**src/rtl/fetch_ctrl.sv**
```systemverilog
// Fetch/decode sequencer for the PC block.
// Boots the PC, decodes ROM words, tracks call depth.
module fetch_ctrl #(
  parameter logic [10:0] RESET_ADDR  = 11'd0,
  parameter int          STACK_DEPTH = 4
) (
  input  logic        clock,
  input  logic        reset_n,
  input  logic [10:0] pc,
  input  logic [15:0] instr,
  output logic        jsr,
  output logic        ret,
  output logic        preload,
  output logic [10:0] preload_addr,
  output logic [9:0]  relative_addr,
  output logic        op_valid,
  output logic [3:0]  op_code,
  output logic [11:0] op_operand,
  input  logic        op_ready,
  output logic [2:0]  depth,
  output logic        halted,
  output logic        fault
);

  typedef enum logic [2:0] {
    S_BOOT,
    S_FILL,
    S_RUN,
    S_STALL,
    S_HALTED
  } state_t;

  localparam logic [2:0] DEPTH_MAX = 3'(STACK_DEPTH);

  state_t      state_q, state_d;
  logic [2:0]  depth_q, depth_d;
  logic        fault_q, fault_d;
  logic        ds_q, ds_d;
  logic [15:0] hold_q, hold_d;

  logic [3:0] opc;
  logic       is_nop, is_op, is_br;
  logic       is_jsr, is_ret, is_jmp, is_halt;
  logic       bad_slot;

  // Opcode classification of the word being decoded
  always_comb begin
    opc      = instr[15:12];
    is_nop   = (opc == 4'h0);
    is_br    = opc[3] & opc[2];
    is_op    = !is_nop && !is_br;
    is_jsr   = (opc == 4'hC);
    is_ret   = (opc == 4'hD);
    is_jmp   = (opc == 4'hE);
    is_halt  = (opc == 4'hF);
    bad_slot = ds_q && is_br;
  end

  // Next-state and control outputs
  always_comb begin
    state_d       = state_q;
    depth_d       = depth_q;
    fault_d       = fault_q;
    ds_d          = ds_q;
    hold_d        = hold_q;
    jsr           = 1'b0;
    ret           = 1'b0;
    preload       = 1'b0;
    preload_addr  = 11'd0;
    relative_addr = 10'd0;
    op_valid      = 1'b0;
    op_code       = 4'd0;
    op_operand    = 12'd0;
    unique case (state_q)
      S_BOOT: begin
        preload      = 1'b1;
        preload_addr = RESET_ADDR;
        state_d      = S_FILL;
      end
      S_FILL: begin
        state_d = S_RUN;
      end
      S_RUN: begin
        unique case (1'b1)
          bad_slot: begin
            fault_d = 1'b1;
            state_d = S_HALTED;
          end
          is_nop: begin
            ds_d = 1'b0;
          end
          is_op: begin
            ds_d       = 1'b0;
            op_valid   = 1'b1;
            op_code    = instr[15:12];
            op_operand = instr[11:0];
            if (!op_ready) begin
              hold_d       = instr;
              preload      = 1'b1;
              preload_addr = pc;
              state_d      = S_STALL;
            end
          end
          is_jsr && !ds_q: begin
            if (depth_q == DEPTH_MAX) begin
              fault_d = 1'b1;
              state_d = S_HALTED;
            end else begin
              jsr           = 1'b1;
              relative_addr = instr[9:0];
              depth_d       = depth_q + 3'd1;
              ds_d          = 1'b1;
            end
          end
          is_ret && !ds_q: begin
            if (depth_q == 3'd0) begin
              fault_d = 1'b1;
              state_d = S_HALTED;
            end else begin
              ret     = 1'b1;
              depth_d = depth_q - 3'd1;
              ds_d    = 1'b1;
            end
          end
          is_jmp && !ds_q: begin
            preload      = 1'b1;
            preload_addr = instr[10:0];
            ds_d         = 1'b1;
          end
          is_halt && !ds_q: begin
            ds_d    = 1'b0;
            state_d = S_HALTED;
          end
        endcase
      end
      S_STALL: begin
        op_valid   = 1'b1;
        op_code    = hold_q[15:12];
        op_operand = hold_q[11:0];
        if (op_ready) begin
          state_d = S_RUN;
        end else begin
          preload      = 1'b1;
          preload_addr = pc;
        end
      end
      S_HALTED: begin
        preload      = 1'b1;
        preload_addr = pc;
      end
      default: begin
        state_d = S_BOOT;
      end
    endcase
  end

  // Sequencer state registers
  always_ff @(posedge clock or negedge reset_n) begin
    if (!reset_n) begin
      state_q <= S_BOOT;
      depth_q <= 3'd0;
      fault_q <= 1'b0;
      ds_q    <= 1'b0;
      hold_q  <= 16'd0;
    end else begin
      state_q <= state_d;
      depth_q <= depth_d;
      fault_q <= fault_d;
      ds_q    <= ds_d;
      hold_q  <= hold_d;
    end
  end

  assign depth  = depth_q;
  assign fault  = fault_q;
  assign halted = (state_q == S_HALTED);

endmodule
```
**config.mk**
```make
export PLATFORM = asap7
export DESIGN_NAME = fetch_ctrl
export DESIGN_NICKNAME = d
export VERILOG_FILES = /design/src/rtl/fetch_ctrl.sv
export SDC_FILE = /design/constraint.sdc
export NUM_CORES = 1
export LEC_CHECK = 0
export ABC_AREA = 0
export BUFFER_PORTS_ARGS = -buffer_cell BUFx4_ASAP7_75t_R
export CAP_MARGIN = 20
export CORE_MARGIN = 1.2
export CORE_UTILIZATION = 40
export CORNER = WC
export DETAILED_ROUTE_END_ITERATION = 8
export PLACE_DENSITY = 0.7
export SLEW_MARGIN = 20
export SYNTH_ARGS = -nofsm -noshare
export SYNTH_HDL_FRONTEND = slang
export SYNTH_SLANG_ARGS = --single-unit
```
**constraint.sdc**
```tcl
# times in ps, capacitances in fF
create_clock -name clock -period 500 [get_ports clock]
set_input_delay 100 -clock clock [delete_from_list [all_inputs] [get_ports clock]]
set_output_delay 100 -clock clock [all_outputs]
set_load 3 [all_outputs]
```
==> flow_summary.ini, run 1 <==
[sta]
setup_ws_ps = -32.61
fin_hold_ws_ps = 22.19
slew_headroom = 0.6253
clock_skew_ps = 8.555
hold_viol = 0
tns_ps = -728.8
finalSetupViolations = 37
rsz0062_at_grt = true
slew_violations = 0
tightest_slew_ps = 119.9
post-route-period-util = 1.065
min_period_ps = 532.6
fmax_mhz = 1878

[drt]
dr_total_vias = 2474
drt-total-wl_um = 783
wl_per_cell_um = 2.039
routed_via_density = 6.443
drc = 0
firstDrtPassIters = 3
drt_iter0_drc = 61
postRouteAntennaNets = 0

[die]
ioPinCount = 76
die_w_um = 10.60
core_sq_um = 63.85
initial_utilization = 0.4209
dieArea_sq_um = 112.3
die_h_um = 10.60
rows = 29

[pwr]
pwr-share-clk = 0.050
power_frac_seq = 0.224
cellPowerDensity_nw_per_um2 = 9377
leakagePower_nw = 647.0
p_int_w = 0.0002424
irDropWorstVdd_v = 0.002333
netSwitchingFraction = 0.3957
p_sw_w = 0.0001592
combPwrFrac = 0.726

[critical_path]
r2r.worst_path.cells = 7
critPathKind = reg2out
startpoint_type = flop
r2r-end = hold_q[9]$_DFFE_PN0P_
critical_path.reg2reg.startpoint = state_q[0]$_DFFE_PN0P_
r2r_setup_slack_ps = 50
cp-end-kind = output pin
worstPathArrival_ps = 433
critPathMaxFanout = 4
crit_required_ps = 400

[outcome]
status = complete, but fails checks
violations = negative setup slack

[clock_tree]
cts_max_level = 1
cts_buffers = 3
clock_latency_ps = 76
clock_path_buffers = 2
tritoncts = done
clkSinkCount = 24
path_clk_slew_ps = 70
cts_root_buf = BUFx2

[place]
io_buffers = 75
gp_congestion = 0.5484
dp_hpwl_um = 568.4

[finish]
layout-drive-gt1-share = 0.5337
layout.nets = 357
area_growth_pct = 59.63
antenna_cells = 0
final_common_cell = BUFx6f
final_cell_mix = 47 x BUFx6f, 36 x BUFx2, 34 x BUFx4, 24 x DFFASRHQNx1, 24 x TIEHIx1

[grt]
grt_pass1_vias = 2356
grt_pass1_wl_mm = 1.213
grt_max_degree = 25
grt_overflow_total = 0
grt_util_all_layers = 0.08435

[synthesis]
yosysWarnings = 1
synth_seq_cells = 24
yosysUniqueCellTypes = 29
ys_seq_area_frac = 0.3386
synth_cells = 206
synth_area_per_cell_sq_um = 0.1304
syn_area_sq_um = 26.87
synth_top_area_share = 0.3386
synth_area_leaders = DFFASRHQNx1 34%, AOI21x1 7.4%, AO22x1 6.8%
yosys.area.top_type = DFFASRHQNx1

[min_path]
hold_path.class = in2async

[job]
cap_violations = 0
## cells by family after synthesis
| kind of cell | synth area share |
|---|---|
| other | 0.001628 |
| AOI/OAI and AO/OA | 0.3516 |
| and+or+nand+nor | 0.1498 |
| DFF | 0.3386 |
| buffers and inverters | 0.1346 |
| xor gates and xnor gates | 0.02387 |
## registers in the layout (all words and copies together) (netlist names)
name,count
fault,1
depth,3
hold_q,16
ds_q,1
state_q,3
## timing repair
| action | CTS | global route |
|---|---|---|
| pin swaps | 17 | 10 |
| resized for setup | 105 | 16 |
| hold buffers | 0 | 0 |
| gates cloned | 2 | 0 |
| endpoints found under the setup margin | 41 | 41 |
| setup buffers | 8 | 6 |
| hold endpoints to repair | 0 | 0 |
## power groups by stage
stage | Clock [W] | Combinational (W) | Sequential, W
CTS | 0.0000202 | 0.000275 | 0.0000897
detailed placement | 0 | 0.000230 | 0.0000930
global route | 0.0000215 | 0.000303 | 0.0000916
finish | 0.0000200 | 0.000292 | 0.0000901
floorplan | 0 | 0.000156 | 0.0000952
global placement | 0 | 0.000228 | 0.0000924
## cell type report
cell class | count | area, sq um
Clock buffer | 3 | 0.2187
Clock inverter | 1 | 0.07290
Fill cell | 336 | 20.95
Inverter | 26 | 1.181
Multi-Input combinational cell | 126 | 15.63
Sequential cell | 24 | 9.098
Tap cell | 58 | 1.691
Tie cell | 24 | 1.050
Timing Repair Buffer | 122 | 13.95
## worst max-delay path: stages (launching register included)
cell and delay (ps):
DFFASRHQNx1 113, BUFx3 44, AND5x2 47, BUFx6f 35, OR2x2 38, AO221x1 49, BUFx6f 31
## per-stage QoR
| stage | setup WS (ps) | area, sq um | total power (W) | std cells | utilization |
|---|---|---|---|---|---|
| after floorplan | -2.380 | 28.52 | 0.0002512 | 229 | - |
| after global placement | -3.173 | 37.66 | 0.0003202 | 364 | 0.5899 |
| after detailed placement | -5.765 | 37.66 | 0.0003228 | 364 | 0.5899 |
| after CTS | -26.71 | 41.89 | 0.0003852 | 378 | 0.6561 |
| after global routing | -45.90 | 42.89 | 0.0004161 | 384 | 0.6718 |
| final | -32.61 | 42.89 | 0.0004022 | 384 | 0.6718 |
## routing by layer
layer  wire [um]  up-vias  global-route usage
M2           304     1345              0.1956
M5            24        0             0.02095
M4            77       30             0.02021
M3           376      157              0.1718
M6             0        0                   0
M1             -      942                   -
M7             0        -                   0
## Yosys cell counts, drive strengths merged
cell type and count:
OAI21 1, XNOR2 4, TIEHI 1, NAND3 1
NAND2 5, AOI21 17, AO22 14, OR3 3
INV 26, AND3 6, OA211 1, AO31 2
OR4 3, AO21 20, NOR2 1, AO211 2
OA31 1, AND4 6, DFFASRHQN 24, OA21 3
AOI211 3, AO32 13, AND5 2, BUF 30
AO221 1, OR2 1, AND2 15
## how the worst max path moves through the flow
stage                           startpoint               end  slack (ps)
floorplan                        instr[12]   preload_addr[0]          -2
global placement                 instr[15]  preload_addr[10]          -3
detailed placement               instr[15]  preload_addr[10]          -6
CTS                 state_q[2]$_DFFE_PN0P_           preload         -27
global route        state_q[2]$_DFFE_PN0P_           preload         -46
finish              state_q[0]$_DFFE_PN0P_           preload         -33
(Power assumes the default switching activity.)
==> run 2: changes to the inputs <==
--- a/config.mk
+++ b/config.mk
@@ -8,7 +8,7 @@
 export ABC_AREA = 0
 export BUFFER_PORTS_ARGS = -buffer_cell BUFx4_ASAP7_75t_R
 export CAP_MARGIN = 20
-export CORE_MARGIN = 1.2
+export CORE_MARGIN = 2
 export CORE_UTILIZATION = 40
 export CORNER = WC
 export DETAILED_ROUTE_END_ITERATION = 8
@@ -17,3 +17,4 @@
 export SYNTH_ARGS = -nofsm -noshare
 export SYNTH_HDL_FRONTEND = slang
 export SYNTH_SLANG_ARGS = --single-unit
+export TNS_END_PERCENT = 20
==> run 2 against run 1 <==
Against the previous run: the run still ends with negative setup slack unresolved; sequential share of layout area up 1.3 points; critical path depth did not move; flip-flop and latch count is the same; maximum frequency decreased by 0.80%; first-iteration DRC count rose by 57%; worst setup slack worse by 4.3 ps; largest cell class unchanged.
==> flow_summary.ini, run 2 (same netlist as run 1, synthesis figures left out) <==
[outcome]
status = complete, but fails checks
violations = negative setup slack

[finish]
final_common_cell = BUFx4
antenna_cells = 0
final_cell_mix = 50 x BUFx4, 29 x BUFx6f, 24 x BUFx2, 24 x DFFASRHQNx1, 24 x TIEHIx1
fillers = 351
largest_reg_flops = 16
layout-drive-gt1-share = 0.4873
regMostFlops = hold_q
seqCellArea_sq_um = 9.098
layout.nets = 346
multi_input_area_sq_um = 15.38
final_cells = 372
area_growth_pct = 50.73
stdcell_area_sq_um = 40.50

[grt]
grt_util_all_layers = 0.06348
grt_overflow_total = 0
grt_max_degree = 25
grt_pass1_wl_mm = 1.240
grt_pass1_vias = 2242

[critical_path]
cp_top_family = flip-flops
slowest_delay_ps = 113
r2r_setup_slack_ps = 72
cpMaxStageDelayCell = DFFASRHQNx1
crit_required_ps = 400
r2r-end = hold_q[6]$_DFFE_PN0P_
cp-end-kind = output pin
worstPathCellList = INVx2 -> AND5x2 -> BUFx3 -> OR2x2 -> AO221x1 -> BUFx6f
critPathMaxFanout = 6
startpoint_type = flop
path_buf_inv = 3
worstPathArrival_ps = 437
r2r.worst_path.cells = 5
critPathKind = reg2out
critical_path.reg2reg.startpoint = state_q[1]$_DFFE_PN0P_

[drt]
drc = 0
drt_iter0_drc = 96
routed_via_density = 6.634
firstDrtPassIters = 4
wl_per_cell_um = 2.151
dr_total_vias = 2468
drt-total-wl_um = 800
postRouteAntennaNets = 0

[pwr]
power_w = 0.0003591
cellPowerDensity_nw_per_um2 = 8865
leakagePower_nw = 567.6
irDropWorstVdd_v = 0.001978

[sta]
slew_violations = 0
hold_viol = 0
tns_ps = -1048
tightest_slew_ps = 99.33
fmax_mhz = 1863
min_period_ps = 536.9
clock_skew_ps = 8.508
setup_ws_ps = -36.90
post-route-period-util = 1.074
slew_headroom = 0.6896
rsz0062_at_grt = true
finalSetupViolations = 40

[die]
initial_utilization = 0.4237
ioPinCount = 76
core_sq_um = 63.42
die_w_um = 12.20
dieArea_sq_um = 148.7
rows = 29
die_h_um = 12.20

[place]
place_area_sq_um = 37.35
dp_hpwl_um = 610.6
gp_congestion = 0.5329
io_buffers = 75
placed_cells_incl_taps = 361

[clock_tree]
cts_root_buf = BUFx2
tritoncts = done
path_clk_slew_ps = 62
clkSinkCount = 24
clock_path_buffers = 2
ctsHoldBuffers = 0
cts_buffers = 3
cts_max_level = 1
clock_latency_ps = 72

[job]
cap_violations = 0

[min_path]
hold_path.class = in2async
run 2: how the worst max path moves through the flow:
stage                                start               to  slack [ps]  cells past startpoint
finish              state_q[1]$_DFFE_PN0P_          preload         -37                      6
global route        state_q[1]$_DFFE_PN0P_  preload_addr[3]         -53                      5
CTS                 state_q[2]$_DFFE_PN0P_          preload         -38                      6
detailed placement               instr[15]          preload         -13                      7
global placement                 instr[15]          preload         -11                      7
floorplan                        instr[12]  preload_addr[0]          -3                      7
run 2: metrics by stage:
| step | setup slack [ps] | util | hold WS, ps |
|---|---|---|---|
| 6_report | -36.90 | 0.6386 | 30.03 |
| 5_1_grt | -53.01 | 0.6386 | 24.40 |
| 4_1_cts | -38.18 | 0.6326 | 28.55 |
| 3_5_place_dp | -12.98 | 0.5890 | 82.51 |
| 3_3_place_gp | -10.98 | 0.5890 | 81.77 |
| 2_1_floorplan | -2.973 | - | 71.75 |
run 2: power by group:
part / switching [W] / internal (W)
clock network: 0.0000125 / 0.00000488
logic: 0.000118 / 0.000132
registers: 0.0000166 / 0.0000746
total: 0.000147 / 0.000212
run 2: per-layer routing:
layer | vias up | wire length, um | global-route usage
M7 | - | 0 | 0
M6 | 0 | 0 | 0
M5 | 0 | 27 | 0.01472
M4 | 27 | 93 | 0.02310
M3 | 167 | 356 | 0.1193
M2 | 1355 | 322 | 0.1515
M1 | 919 | - | -
run 2: repair_timing:
item	4_1_cts	5_1_grt
pin swaps	14	7
setup buffers	6	0
resized for setup	64	10
setup endpoints to repair	41	41
cloned	2	0
run 2: layout make-up:
class	count	share of cell area
Inverter	26	0.02916
Clock buffer	3	0.005400
Tap cell	58	0.04176
Multi-Input combinational cell	126	0.3798
Sequential cell	24	0.2246
Timing Repair Buffer	111	0.2934
Tie cell	24	0.02592
==> run 3: changes to the inputs <==
--- a/config.mk
+++ b/config.mk
@@ -6,13 +6,12 @@
 export NUM_CORES = 1
 export LEC_CHECK = 0
 export ABC_AREA = 0
-export BUFFER_PORTS_ARGS = -buffer_cell BUFx4_ASAP7_75t_R
 export CAP_MARGIN = 20
 export CORE_MARGIN = 2
 export CORE_UTILIZATION = 40
 export CORNER = WC
 export DETAILED_ROUTE_END_ITERATION = 8
-export PLACE_DENSITY = 0.7
+export DONT_BUFFER_PORTS = 1
 export SLEW_MARGIN = 20
 export SYNTH_ARGS = -nofsm -noshare
 export SYNTH_HDL_FRONTEND = slang
==> run 3 against run 2 <==
Against the previous run: the flow still finishes with violations (negative setup slack); register-to-register slack about the same; non-clock buffer count decreased by 89; wire length decreased by 8.6%; via count decreased by 15%; design area decreased by 25%; power decreased by 16%; count of clock-buffer cells in the layout increased by 1; critical path depth decreased by 2.
==> flow_summary.ini, run 3 (same netlist as run 1, synthesis figures left out) <==
[clock_tree]
clkSinkCount = 24
cts_buffers = 3
cts_root_buf = BUFx2
cts_max_level = 1
tritoncts = done
clock_latency_ps = 76
path_clk_slew_ps = 68
clock_path_buffers = 2

[pwr]
irDropWorstVdd_v = 0.001994
power_frac_seq = 0.302
cellPowerDensity_nw_per_um2 = 9947
pwr-share-clk = 0.080
p_sw_w = 0.0001343
combPwrFrac = 0.619
leakagePower_nw = 279.5
p_int_w = 0.0001658
netSwitchingFraction = 0.4471

[drt]
drc = 0
wl_per_cell_um = 2.574
wl_m4_um = 104
postRouteAntennaNets = 0
dr_total_vias = 2088
firstDrtPassIters = 3
routed_via_density = 7.352
drt_iter0_drc = 70
m3_length_um = 314
drt-total-wl_um = 731
wl_m2_um = 258

[grt]
grt_pass1_wl_mm = 1.109
grt_max_degree = 25
grt_util_all_layers = 0.05777
grt_pass1_vias = 1883
grt_overflow_total = 0

[finish]
final_cell_mix = 24 x INVx1, 24 x DFFASRHQNx1, 24 x TIEHIx1, 20 x AO21x1, 18 x BUFx2
regMostFlops = hold_q
largest_reg_flops = 16
layout.nets = 257
antenna_cells = 0
layout-drive-gt1-share = 0.3230
area_growth_pct = 12.37

[die]
rows = 29
core_sq_um = 63.42
initial_utilization = 0.4237
ioPinCount = 76
die_h_um = 12.20
dieArea_sq_um = 148.7
die_w_um = 12.20

[sta]
slew_violations = 0
tns_ps = -337.5
hold_viol = 0
slew_headroom = 0.4823
clock_skew_ps = 9.591
tightest_slew_ps = 165.7
fmax_mhz = 1915
rsz0062_at_grt = true
finalSetupViolations = 37
min_period_ps = 522.2
setup_ws_ps = -22.18
post-route-period-util = 1.044

[critical_path]
path_buf_inv = 1
cp-end-kind = output pin
critPathKind = reg2out
critical_path.reg2reg.startpoint = state_q[0]$_DFFE_PN0P_
crit_required_ps = 400
slowest_delay_ps = 115
startpoint_type = flop
cpMaxStageDelayCell = DFFASRHQNx1
crit_start = state_q[0]$_DFFE_PN0P_
critPathMaxFanout = 6
cp_top_family = compound AO/OA/AOI/OAI gates
worstPathCellList = BUFx3 -> AND5x2 -> AO211x2 -> AO32x1
worstPathArrival_ps = 422

[place]
dp_hpwl_um = 539.1
dp_slack_ps = 38.39
io_buffers = 0
gp_congestion = 0.5363

[job]
cap_violations = 0

[outcome]
violations = negative setup slack
status = complete, but fails checks

[min_path]
hold_path.class = in2reg
hold_path_startpoint = instr[13]
==> run 3: power by group through the flow <==
stage / Sequential (W) / Combinational, W / Clock [W]
after floorplan: 0.0000952 / 0.000156 / 0
after global placement: 0.0000932 / 0.000169 / 0
after detailed placement: 0.0000933 / 0.000170 / 0
after CTS: 0.0000906 / 0.000184 / 0.0000247
after global routing: 0.0000920 / 0.000196 / 0.0000258
final: 0.0000906 / 0.000186 / 0.0000239
==> run 3: routing by layer <==
metal	GRT usage	share of wire
M2	0.1250	0.35
M3	0.1037	0.43
M4	0.03133	0.14
M5	0.02426	0.073
M6	0	0
M7	0	0
==> run 3: worst paths after layout <==
path / endpoint / cells past startpoint / slack [ps]
worst min register to register: fault$_DFFE_PN0P_ / 1 / 80
worst min-delay path: hold_q[13]$_DFFE_PN0P_ / 1 / 16
min in group asynchronous: hold_q[13]$_DFFE_PN0P_ / 1 / 39
worst max register to register: hold_q[8]$_DFFE_PN0P_ / 5 / 73
worst max-delay path: preload_addr[9] / 4 / -22
max in group asynchronous: hold_q[12]$_DFFE_PN0P_ / 1 / 415
==> run 3: final cells by class <==
type                       count  area (sq um)
tap                           58         1.691
timing repair buffer          22         1.910
fill                         353         33.23
clock buffer                   4        0.3937
sequential                    24         9.098
inverter                      26         1.166
multi-input combinational    126         14.89
tie                           24         1.050
==> run 3: repair_timing <==
| item | 4_1_cts | 5_1_grt |
|---|---|---|
| setup endpoints to repair | 41 | 41 |
| cloned | 1 | 0 |
| endpoints found under the hold margin | 24 | 0 |
| gates resized for setup | 12 | 9 |
| pin swaps | 13 | 1 |
| setup buffers | 4 | 0 |
| hold buffers | 1 | 0 |
==> run 3: metrics by stage <==
step | std cells | utilization | area (sq um) | hold WS (ps) | power, W
2_1_floorplan | 229 | - | 28.52 | 71.75 | 0.0002513
3_3_place_gp | 274 | 0.4515 | 28.64 | 73.03 | 0.0002627
3_5_place_dp | 274 | 0.4515 | 28.64 | 73.09 | 0.0002632
4_1_cts | 284 | 0.4743 | 30.08 | 14.11 | 0.0002994
5_1_grt | 284 | 0.4761 | 30.20 | 9.831 | 0.0003136
6_report | 284 | 0.4761 | 30.20 | 15.86 | 0.0003004
==> run 3: worst register-to-register path, stage by stage (launching register included) <==
cell and delay, ps:
DFFASRHQNx1 115, BUFx3 39, AND5x2 69, BUFx6f 50
AND2x2 80, AO21x1 47
